<file path="src/rtl/ack_eoi_controller_8259.sv">
// 8259 interrupt-acknowledge sequencer plus EOI / priority-rotation control.
// Every flop updates on the falling clock edge, in step with the in-service register.
module ack_eoi_controller_8259 #(
  parameter logic [2:0] RESET_ROTATE = 3'b111
) (
  input  logic       clock,
  input  logic       reset_n,
  input  logic       interrupt_acknowledge_n,
  input  logic [7:0] interrupt,
  input  logic [7:0] highest_level_in_service,
  input  logic       icw1_write,
  input  logic       icw4_upm,
  input  logic       icw4_aeoi,
  input  logic       ocw2_write,
  input  logic [7:0] ocw2_data,
  output logic       latch_in_service,
  output logic [7:0] end_of_interrupt,
  output logic [2:0] priority_rotate,
  output logic [2:0] acknowledged_level,
  output logic       spurious,
  output logic       vector_output_enable,
  output logic [1:0] vector_byte_select
);

  typedef enum logic [1:0] {StIdle, StAck1, StAck2, StAck3} state_e;

  state_e     state;
  logic       prev_inta;
  logic       rotate_in_aeoi;
  logic       inta_fall, inta_rise, seq_end, aeoi_fire;
  logic [7:0] aeoi_mask, ocw2_mask;
  logic       ocw2_rotate_en;
  logic [2:0] ocw2_rotate;

  function automatic logic [2:0] encode(input logic [7:0] onehot);
    logic [2:0] idx;
    idx = 3'd0;
    for (int i = 0; i < 8; i++) begin
      if (onehot[i]) idx = 3'(i);
    end
    return idx;
  endfunction

  assign inta_fall = prev_inta & ~interrupt_acknowledge_n;
  assign inta_rise = ~prev_inta & interrupt_acknowledge_n;
  // Final pulse: 2nd in 8086 mode (leaving ACK2), 3rd in 8080 mode (leaving ACK3).
  assign seq_end   = inta_rise & (((state == StAck2) & icw4_upm) | (state == StAck3));
  assign aeoi_fire = seq_end & icw4_aeoi & ~spurious;
  assign aeoi_mask = aeoi_fire ? (8'h01 << acknowledged_level) : 8'h00;

  always_comb begin
    ocw2_mask      = 8'h00;
    ocw2_rotate_en = 1'b0;
    ocw2_rotate    = ocw2_data[2:0];
    if (ocw2_write) begin
      case (ocw2_data[7:5])
        3'b001: ocw2_mask = highest_level_in_service;
        3'b011: ocw2_mask = 8'h01 << ocw2_data[2:0];
        3'b101: begin
          ocw2_mask      = highest_level_in_service;
          ocw2_rotate_en = |highest_level_in_service;
          ocw2_rotate    = encode(highest_level_in_service);
        end
        3'b111: begin
          ocw2_mask      = 8'h01 << ocw2_data[2:0];
          ocw2_rotate_en = 1'b1;
        end
        3'b110:  ocw2_rotate_en = 1'b1;
        default: ;
      endcase
    end
  end

  always_ff @(negedge clock or negedge reset_n) begin
    if (!reset_n) begin
      state                <= StIdle;
      prev_inta            <= 1'b1;
      rotate_in_aeoi       <= 1'b0;
      latch_in_service     <= 1'b0;
      end_of_interrupt     <= 8'h00;
      priority_rotate      <= RESET_ROTATE;
      acknowledged_level   <= 3'd0;
      spurious             <= 1'b0;
      vector_output_enable <= 1'b0;
      vector_byte_select   <= 2'd0;
    end else if (icw1_write) begin
      state                <= StIdle;
      prev_inta            <= 1'b1;
      rotate_in_aeoi       <= 1'b0;
      latch_in_service     <= 1'b0;
      end_of_interrupt     <= 8'h00;
      priority_rotate      <= RESET_ROTATE;
      acknowledged_level   <= 3'd0;
      spurious             <= 1'b0;
      vector_output_enable <= 1'b0;
      vector_byte_select   <= 2'd0;
    end else begin
      prev_inta        <= interrupt_acknowledge_n;
      latch_in_service <= 1'b0;
      end_of_interrupt <= aeoi_mask | ocw2_mask;

      // OCW2 rotation overrides an AEOI rotation landing in the same cycle.
      if (ocw2_rotate_en) begin
        priority_rotate <= ocw2_rotate;
      end else if (aeoi_fire && rotate_in_aeoi) begin
        priority_rotate <= acknowledged_level;
      end

      if (ocw2_write && ocw2_data[7:5] == 3'b100) rotate_in_aeoi <= 1'b1;
      if (ocw2_write && ocw2_data[7:5] == 3'b000) rotate_in_aeoi <= 1'b0;

      if (inta_rise) begin
        vector_output_enable <= 1'b0;
        vector_byte_select   <= 2'd0;
      end

      unique case (state)
        StIdle: begin
          if (inta_fall) begin
            state                <= StAck1;
            latch_in_service     <= |interrupt;
            spurious             <= ~|interrupt;
            acknowledged_level   <= (|interrupt) ? encode(interrupt) : 3'd7;
            vector_output_enable <= ~icw4_upm;
            vector_byte_select   <= icw4_upm ? 2'd0 : 2'd1;
          end
        end
        StAck1: begin
          if (inta_fall) begin
            state                <= StAck2;
            vector_output_enable <= 1'b1;
            vector_byte_select   <= 2'd2;
          end
        end
        StAck2: begin
          if (inta_fall && !icw4_upm) begin
            state                <= StAck3;
            vector_output_enable <= 1'b1;
            vector_byte_select   <= 2'd3;
          end else if (seq_end) begin
            state    <= StIdle;
            spurious <= 1'b0;
          end
        end
        StAck3: begin
          if (seq_end) begin
            state    <= StIdle;
            spurious <= 1'b0;
          end
        end
      endcase
    end
  end

endmodule

</file>
<file path="config.mk">
export PLATFORM = asap7
export DESIGN_NAME = ack_eoi_controller_8259
export DESIGN_NICKNAME = d
export VERILOG_FILES = /design/src/rtl/ack_eoi_controller_8259.sv
export SDC_FILE = /design/constraint.sdc
export NUM_CORES = 1
export LEC_CHECK = 0
export BUFFER_PORTS_ARGS = -buffer_cell BUFx2_ASAP7_75t_R
export CAP_MARGIN = 20
export CELL_PAD_IN_SITES_DETAIL_PLACEMENT = 1
export CELL_PAD_IN_SITES_GLOBAL_PLACEMENT = 1
export CORE_ASPECT_RATIO = 1.4
export CORE_MARGIN = 1
export CORE_UTILIZATION = 37
export CORNER = WC
export CTS_BUF_LIST = BUFx8_ASAP7_75t_R BUFx16f_ASAP7_75t_R
export DETAILED_ROUTE_END_ITERATION = 8
export GPL_ROUTABILITY_DRIVEN = 0
export PLACE_DENSITY = 0.75
export SYNTH_ARGS = -nofsm -noshare
export SYNTH_HDL_FRONTEND = slang
export SYNTH_SLANG_ARGS = --single-unit
</file>
<file path="constraint.sdc">
# times in ps, capacitances in fF
create_clock -name clock -period 360 [get_ports clock]
set_clock_uncertainty 20 [all_clocks]
set_input_delay 36 -clock clock [delete_from_list [all_inputs] [get_ports clock]]
set_output_delay 36 -clock clock [all_outputs]
set_load 0.5 [all_outputs]
</file>
==> results_dict.tcl, run 1 <==
set metrics [dict create \
    wl_um 646 \
    hold_viol 0 \
    track_usage_pct 8.03 \
    cp_max_fo 2 \
    post-place-ws_ps -166 \
    layout_commonest_cell "BUFx2" \
    ys_ff_latch 23 \
    power_density_nw_per_um2 4570 \
    wl_per_cell_um 1.59 \
    whs_path_depth 2 \
    cap_violations 0 \
    yosysTopAreaCell "DFFASRHQNx1" \
    drv_slew 0 \
    arrival_ps 429 \
    power.total_w 0.000176 \
    failed_checks "negative setup slack" \
    grt_max_degree 24 \
    numCtsBuffers 3 \
    port_buffers 47 \
    htreeDepth 1 \
    max_stage_delay_ps 95 \
    hp-class "register to register" \
    vias_per_cell 5.73 \
    p_leak_nw 485 \
    reg2reg_to "end_of_interrupt[5]$_DFF_NN0_" \
    floorplan.initialDensity_pct 37.9 \
    die_h_um 11.3 \
    core_um2 60.5 \
    max-vdd-ir-drop_mv 1.57 \
    cts_root_buf "BUFx8" \
    netlist_instances 177 \
    core.rowCount 34 \
    yosysSeqAreaShare_pct 38.0 \
    finalSetupTns_ps -2669 \
    final_cell_mix "BUFx2 (67), INVx1 (59), BUFx3 (32)" \
    timing.rr.start "state[0]$_DFFE_NN0P_" \
    syn_area_um2 22.9 \
    drive_above_1_share_pct 49.9 \
    fin_nets 371 \
    first_global_vias 2339 \
    clockBufferDepth 2 \
    clock_latency_ps 96 \
    status "finished with violations" \
    crit_path_start_kind "register" \
    path_clk_slew_ps 17 \
    cts_tree "built" \
    syn_to_final_growth_pct 67.5 \
    drtPass1Iterations 2 \
    reg2reg_depth 6 \
    crit_chain "INVx1 -> BUFx3" \
    syn_area_per_cell_um2 0.130 \
    drtIter0Drc 18 \
    die_area_um2 98.0 \
    crit_type "register to output pin" \
    ff2ff_setup_slack_ps -29 \
    worst_pin_slew_ps 76.1 \
    clkSinkCount 23 \
    pin_count 50 \
    end_kind "output pin" \
    rsz0062_at_grt "yes" \
    fp.dieW_um 8.66 \
    drc 0 \
    synth.distinct_cells 35 \
    crit_required_ps 304 \
    ant_nets 0 \
    slowest_stage "DFFASRHQNx1" \
    slew_headroom_pct 76.2 \
    diodes 0 \
    synth.area.top_cells "DFFASRHQNx1 (38%), AO32x1 (9.1%), INVx1 (7.2%)" \
    synth_top_area_share_pct 38.0 \
    min_to "priority_rotate[0]$_DFFE_NN1P_" \
    vias 2331 \
    setup_viol 38 \
    post-route-util_pct 63.5 \
    overflow 0 \
    place_hpwl_um 470 \
    min-delay-start "priority_rotate[0]$_DFFE_NN1P_" \
    yosys_warnings 1 \
    setup_slack_ps -125 \
    grt_pass1_wl_um 1000 \
]
[routing by layer]
metal	vias up	wire, um	GRT usage [%]
M1	920	-	-
M2	1243	211	13.5
M3	129	346	18.9
M4	39	53	2.57
M5	0	34	4.01
M6	0	0	0
M7	-	0	0
[worst max-delay path by stage]
stage | start | endpoint | cells past startpoint | slack (ps)
2_1_floorplan | interrupt_acknowledge_n | end_of_interrupt[0]$_DFF_NN0_ | 7 | -143
3_3_place_gp | highest_level_in_service[1] | priority_rotate[0]$_DFFE_NN1P_ | 6 | -165
3_5_place_dp | highest_level_in_service[1] | priority_rotate[0]$_DFFE_NN1P_ | 6 | -166
4_1_cts | acknowledged_level[2]$_DFFE_NN0P_ | acknowledged_level[2] | 2 | -119
5_1_grt | acknowledged_level[2]$_DFFE_NN0P_ | acknowledged_level[2] | 2 | -137
6_report | acknowledged_level[2]$_DFFE_NN0P_ | acknowledged_level[2] | 2 | -125
[metrics by stage]
step	hold WS (ps)	cell area, um^2	instances
finish	84.1	38.4	407
global route	86.9	38.4	407
CTS	84.8	36.9	398
detailed placement	84.6	33.1	362
global placement	84.0	33.1	362
floorplan	60.2	24.2	199
[report_power, final]
part           switching [W]  leakage, nW  internal [W]  total [W]
clock network      0.0000358         18.4     0.0000317  0.0000675
registers         0.00000224         47.5     0.0000442  0.0000464
logic              0.0000260          419     0.0000353  0.0000617
[logic make-up after synthesis]
| logic type | after synthesis | share of synthesized area [%] |
|---|---|---|
| AO/OA/AOI/OAI | 58 | 28.6 |
| AND/OR/NAND/NOR | 48 | 22.2 |
| buffers and inverters | 47 | 11.0 |
| flip-flops | 23 | 38.0 |
| other | 1 | 0.191 |
[what timing repair did]
action / CTS / global route
hold endpoints to repair: 0 / 0
hold buffers: 0 / 0
setup buffers: 11 / 10
endpoints found under the setup margin: 38 / 37
pin swaps: 16 / 18
gates resized for setup: 54 / 26
[state kept, by name, indices dropped and copies added (netlist names)]
name,count
end_of_interrupt,8
acknowledged_level,3
priority_rotate,3
state,2
vector_byte_select,2
latch_in_service,1
prev_inta,1
rotate_in_aeoi,1
spurious,1
vector_output_enable,1
[cells in the mapped netlist]
cell type	n
AND2x2	3
AND2x4	9
AND2x6	1
AND3x1	3
AND4x1	1
AND4x2	2
AO21x1	9
AO21x2	1
AO22x1	1
AO32x1	18
AOI211x1	1
AOI21x1	5
AOI22x1	2
BUFx2	2
BUFx3	1
BUFx4f	1
BUFx6f	2
DFFASRHQNx1	23
INVx1	38
INVx2	2
INVx5	1
NAND2x1	5
NAND3x1	1
NOR2x1	8
OA211x2	8
OA21x2	8
OA33x2	1
OAI21x1	3
OAI22x1	1
OR2x2	2
OR2x4	2
OR3x1	6
OR4x1	4
OR5x1	1
TIEHIx1	1
[cell type report]
type / instances / area (um^2)
clock buffers: 3 / 0.525
clock inverters: 24 / 1.05
fillers: 522 / 22.0
inverters: 40 / 1.94
multi-input cells: 106 / 12.0
flip-flops and latches: 23 / 8.72
well taps: 68 / 1.98
tie cells: 23 / 1.01
repair buffers: 120 / 11.2
[critical path, delay by kind of cell (launching register included)]
family / cells / cell delay [ps]
flip-flops: 1 / 95
buffers and inverters: 2 / 61
Note: power is estimated with default switching activity, not from simulation.
==> run 2: changes to the inputs <==
--- a/config.mk
+++ b/config.mk
@@ -18,3 +18,3 @@
 export GPL_ROUTABILITY_DRIVEN = 0
-export PLACE_DENSITY = 0.75
+export PLACE_DENSITY_LB_ADDON = 0.1
 export SYNTH_ARGS = -nofsm -noshare
--- a/constraint.sdc
+++ b/constraint.sdc
@@ -5,2 +5,2 @@
 set_output_delay 36 -clock clock [all_outputs]
-set_load 0.5 [all_outputs]
+set_load 1 [all_outputs]
==> run 2 against run 1 <==
The flow still finishes with violations (negative setup slack). Combinational power down 2%. Hold slack better by 1.6 ps. Worst setup slack better by 0.76 ps. Global-route usage up 0.24 points. Sequential share of layout area up 0.47 points. Final cell count down 0.74%. Clock-buffer cell count unchanged. Register-to-register slack worse by 5 ps. Critical endpoint is now vector_byte_select[0].
==> results_dict.tcl, run 2 (synthesis gave the netlist of run 1 again) <==
set metrics [dict create \
    status "finished with violations" \
    failed_checks "negative setup slack" \
    rsz0062_at_grt "yes" \
    clkSinkCount 23 \
    slowest_stage "DFFASRHQNx1" \
    crit_start "vector_byte_select[0]$_DFF_NN0_" \
    top_register "end_of_interrupt" \
    path_clk_slew_ps 19 \
    layout_commonest_cell "BUFx2" \
    crit_path_start_kind "register" \
    crit_family "flip-flops" \
    max-vdd-ir-drop_mv 1.86 \
    hold_viol 0 \
    drc 0 \
    power_density_nw_per_um2 4670 \
    finalSetupTns_ps -2719 \
    crit_required_ps 304 \
    pin_count 50 \
    p_leak_nw 466 \
    cp_max_fo 2 \
    grt_use_m3_pct 19.7 \
    floorplan.initialDensity_pct 37.9 \
    grt_use_m4_pct 2.74 \
    end_kind "output pin" \
    drive_above_1_share_pct 50.0 \
    p_comb_share_pct 34.5 \
    track_usage_pct 8.28 \
    p_seq_share_pct 26.4 \
    diodes 0 \
    max_stage_delay_ps 94 \
    worst_pin_slew_ps 98.4 \
    drv_slew 0 \
    fin_nets 368 \
    cp.depth 2 \
    fp.dieW_um 8.66 \
    drtIter0Drc 55 \
    htreeDepth 1 \
    place_hpwl_um 495 \
    numCtsBuffers 3 \
    internal_power_w 0.000110 \
    grt_pass1_wl_um 1030 \
    die_h_um 11.3 \
    vias 2266 \
    first_global_vias 2362 \
    cap_violations 0 \
    crit_end "vector_byte_select[0]" \
    die_area_um2 98.0 \
    core_um2 60.5 \
    arrival_ps 428 \
    slew_headroom_pct 69.3 \
    wl_um 640 \
    crit_chain "INVx1 -> BUFx3" \
    ant_nets 0 \
    fill_cells 527 \
    setup_viol 38 \
    setup_slack_ps -124 \
    grt_busiest_layer "M3" \
    cts_root_buf "BUFx8" \
    stdcell_count 404 \
    cts_tree "built" \
    clock_latency_ps 95 \
    overflow 0 \
    cts_hold_buf 0 \
    clockBufferDepth 2 \
    numPlacedInstances 363 \
    ff2ff_setup_slack_ps -34 \
    hp-class "register to register" \
    p_sw_w 0.0000655 \
    vias_per_cell 5.61 \
    p_clk_share_pct 39.2 \
    syn_to_final_growth_pct 64.1 \
    grt_max_degree 14 \
    use_m2_pct 13.8 \
    timing.rr.start "spurious$_DFFE_NN0P_" \
    port_buffers 47 \
    top_regs "end_of_interrupt (8), acknowledged_level (3), priority_rotate (3)" \
    reg2reg_depth 7 \
    critPathBufInv 2 \
    drtPass1Iterations 3 \
    reg2reg_to "priority_rotate[0]$_DFFE_NN1P_" \
    core.rowCount 34 \
    final_cell_mix "BUFx2 (70), INVx1 (58), BUFx3 (34)" \
    largest_reg_flops 8 \
    wl_per_cell_um 1.58 \
    power_switching_share_pct 37.2 \
    crit_type "register to output pin" \
]
==> run 2: changes by cell type in the layout (fill, tap and decap cells not counted) <==
cell     previous run  this run
BUFx12f             5         4
BUFx2              67        70
BUFx3              32        34
BUFx4f              3         2
BUFx6f             13         7
INVx1              59        58
INVx3               0         1
NAND2x1             5         4
NAND2x2             0         1
==> run 2: worst min path at each step <==
stage	from	end	slack, ps	cells past startpoint
CTS	priority_rotate[0]$_DFFE_NN1P_	priority_rotate[0]$_DFFE_NN1P_	85	2
finish	vector_byte_select[1]$_DFF_NN0_	vector_byte_select[1]$_DFF_NN0_	86	2
global placement	priority_rotate[0]$_DFFE_NN1P_	priority_rotate[0]$_DFFE_NN1P_	84	2
global route	vector_byte_select[1]$_DFF_NN0_	vector_byte_select[1]$_DFF_NN0_	92	2
floorplan	priority_rotate[1]$_DFFE_NN1P_	priority_rotate[1]$_DFFE_NN1P_	60	1
detailed placement	priority_rotate[0]$_DFFE_NN1P_	priority_rotate[0]$_DFFE_NN1P_	85	2
==> run 2: layout make-up <==
class | instances | area (um^2) | area share (%)
Timing Repair Buffer | 117 | 10.4 | 27.6
Clock buffer | 3 | 0.525 | 1.39
Inverter | 40 | 1.94 | 5.15
Multi-Input combinational cell | 106 | 12.0 | 31.9
Clock inverter | 24 | 1.08 | 2.86
Sequential cell | 23 | 8.72 | 23.2
Tap cell | 68 | 1.98 | 5.27
Tie cell | 23 | 1.01 | 2.67
==> run 2: timing repair <==
action	4_1_cts	5_1_grt
setup buffers	10	7
pin swaps	20	15
gates resized for setup	57	8
setup endpoints to repair	38	38
==> run 2: layer usage <==
layer / part of all wire (%) / routed length, um
M2: 32 / 202
M3: 56 / 358
M4: 7.3 / 47
M5: 5.0 / 32
M6: 0 / 0
M7: 0 / 0
==> run 2: worst register-to-register path, stage by stage, from the launching register on <==
cell and delay, ps:
DFFASRHQNx1 94, BUFx3 36, BUFx2 33, AND4x1 28, AO21x2 42, AO21x1 33, OA211x2 54, AOI21x1 19
==> run 2: metrics by stage <==
stage | util, % | total power (W) | hold slack (ps) | instance area, um^2 | setup WS (ps)
after global routing | 62.3 | 0.000185 | 91.6 | 37.7 | -133
after global placement | 54.7 | 0.000109 | 84.5 | 33.1 | -163
after detailed placement | 54.7 | 0.000109 | 85.1 | 33.1 | -163
after floorplan | - | 0.0000870 | 60.2 | 24.2 | -143
after CTS | 61.2 | 0.000175 | 84.9 | 37.0 | -122
final | 62.3 | 0.000176 | 85.7 | 37.7 | -124
==> run 2: power groups by stage <==
stage               clock network (W)   logic, W  registers (W)
floorplan                   0.0000115  0.0000275      0.0000481
global placement            0.0000115  0.0000505      0.0000470
detailed placement          0.0000115  0.0000508      0.0000471
CTS                         0.0000695  0.0000587      0.0000464
global route                0.0000752  0.0000634      0.0000466
finish                      0.0000689  0.0000607      0.0000464
==> run 3: changes to the inputs <==
Settings changed: CORE_ASPECT_RATIO 1.4 to not set, CTS_CLUSTER_SIZE set to 40, SETUP_SLACK_MARGIN set to 10.0.
==> run 3 against run 2 <==
Die area down 0.46%. Critical path depth unchanged. Sequential power about the same. Clock-buffer cell count unchanged. Utilization up 2.2 points. The run still ends with negative setup slack unresolved. Worst setup slack worse by 2.8 ps. Non-clock buffer count up 3. Register-to-register slack better by 15 ps. Cell area up 1.4%. Hold slack better by 2.5 ps. Wire length up 2.5%.
==> results_dict.tcl, run 3 (synthesis gave the netlist of run 1 again) <==
set metrics [dict create \
    status "finished with violations" \
    failed_checks "negative setup slack" \
    grt_use_m4_pct 2.48 \
    cts_hold_buf 0 \
    grt_use_m3_pct 17.5 \
    grt_pass1_wl_um 1070 \
    numPlacedInstances 351 \
    clock_latency_ps 95 \
    vias_per_cell 5.92 \
    crit_required_ps 304 \
    power.total_w 0.000179 \
    top_regs "end_of_interrupt (8), acknowledged_level (3), priority_rotate (3)" \
    crit_type "register to output pin" \
    wl_um 656 \
    layout_commonest_cell "BUFx2" \
    path_clk_slew_ps 18 \
    arrival_ps 431 \
    diodes 0 \
    core.rowCount 28 \
    setup_slack_ps -127 \
    whs_path_depth 2 \
    vias 2338 \
    max-vdd-ir-drop_mv 1.59 \
    crit_chain "INVx1 -> BUFx3" \
    use_m2_pct 17.6 \
    max_stage_delay_ps 95 \
    die_h_um 9.88 \
    cts_tree "built" \
    worst_pin_slew_ps 74.3 \
    fill_cells 517 \
    power_density_nw_per_um2 4680 \
    reg2reg_depth 5 \
    cp_max_fo 2 \
    htreeDepth 1 \
    place_hpwl_um 465 \
    fp.dieW_um 9.88 \
    p_leak_nw 485 \
    overflow 0 \
    pin_count 50 \
    track_usage_pct 8.36 \
    first_global_vias 2275 \
    drtPass1Iterations 3 \
    largest_reg_flops 8 \
    floorplan.initialDensity_pct 38.8 \
    syn_to_final_growth_pct 66.4 \
    fin_nets 371 \
    hold_ws_ps 88.2 \
    post-place-ws_ps -168 \
    slowest_stage "DFFASRHQNx1" \
    cts_root_buf "BUFx8" \
    final_cell_mix "BUFx2 (71), INVx1 (57), BUFx3 (28)" \
    stdcell_count 395 \
    hp-class "register to register" \
    die_area_um2 97.5 \
    grt_busiest_layer "M2" \
    grt_max_degree 24 \
    drc 0 \
    hold_viol 0 \
    setup_viol 37 \
    crit_path_start_kind "register" \
    finalSetupTns_ps -2707 \
    clkSinkCount 23 \
    ant_nets 0 \
    end_kind "output pin" \
    drv_slew 0 \
    port_buffers 47 \
    top_register "end_of_interrupt" \
    rsz0062_at_grt "yes" \
    core_um2 59.2 \
    numCtsBuffers 3 \
    drive_above_1_share_pct 51.0 \
    cap_violations 0 \
    drtIter0Drc 38 \
    clockBufferDepth 2 \
    wl_per_cell_um 1.66 \
    slew_headroom_pct 76.8 \
]
==> run 3: through the flow <==
stage	util, %	instance area, um^2
global placement	55.4	32.8
finish	64.5	38.2
global route	64.5	38.2
detailed placement	55.4	32.8
floorplan	-	24.2
CTS	62.8	37.1
==> run 3: power breakdown <==
| group | leakage, nW | internal, W | switching [W] |
|---|---|---|---|
| clock | 19.1 | 0.0000322 | 0.0000368 |
| sequential | 47.5 | 0.0000442 | 0.00000225 |
| combinational | 419 | 0.0000358 | 0.0000271 |
==> run 3: what timing repair did <==
action | CTS | global route
hold endpoints to repair | 0 | 0
setup endpoints to repair | 41 | 41
pin swaps | 27 | 20
setup buffers | 14 | 4
resized for setup | 52 | 22
==> run 3: path summary, 6_finish.rpt <==
check | start | endpoint | slack [ps]
min in group asynchronous | reset_n | vector_byte_select[1]$_DFF_NN0_ | 122
min reg2reg | vector_byte_select[1]$_DFF_NN0_ | vector_byte_select[1]$_DFF_NN0_ | 88
max reg2reg | state[0]$_DFFE_NN0P_ | vector_byte_select[1]$_DFF_NN0_ | -19
max in group asynchronous | reset_n | priority_rotate[2]$_DFFE_NN1P_ | 145
min | vector_byte_select[1]$_DFF_NN0_ | vector_byte_select[1]$_DFF_NN0_ | 88
max | acknowledged_level[2]$_DFFE_NN0P_ | acknowledged_level[2] | -127
==> run 3: final cells by class <==
type	count	area (um^2)	share of cell area, %
clock buffer	3	0.525	1.37
clock inverter	24	1.08	2.83
inverter	40	1.95	5.12
multi-input combinational	106	12.1	31.7
sequential	23	8.72	22.8
tap	56	1.63	4.28
tie	23	1.01	2.63
timing repair buffer	120	11.2	29.3
==> run 3: layer usage <==
metal,part of all wire [%],wire length (um)
M7,0,0
M6,0,0
M5,3.0,20
M4,8.5,56
M3,51,336
M2,37,242
==> run 3: critical path: cells and delay by family, from the launching register on <==
kind,cells,cell delay (ps)
buffers and inverters,2,62
flip-flops,1,95
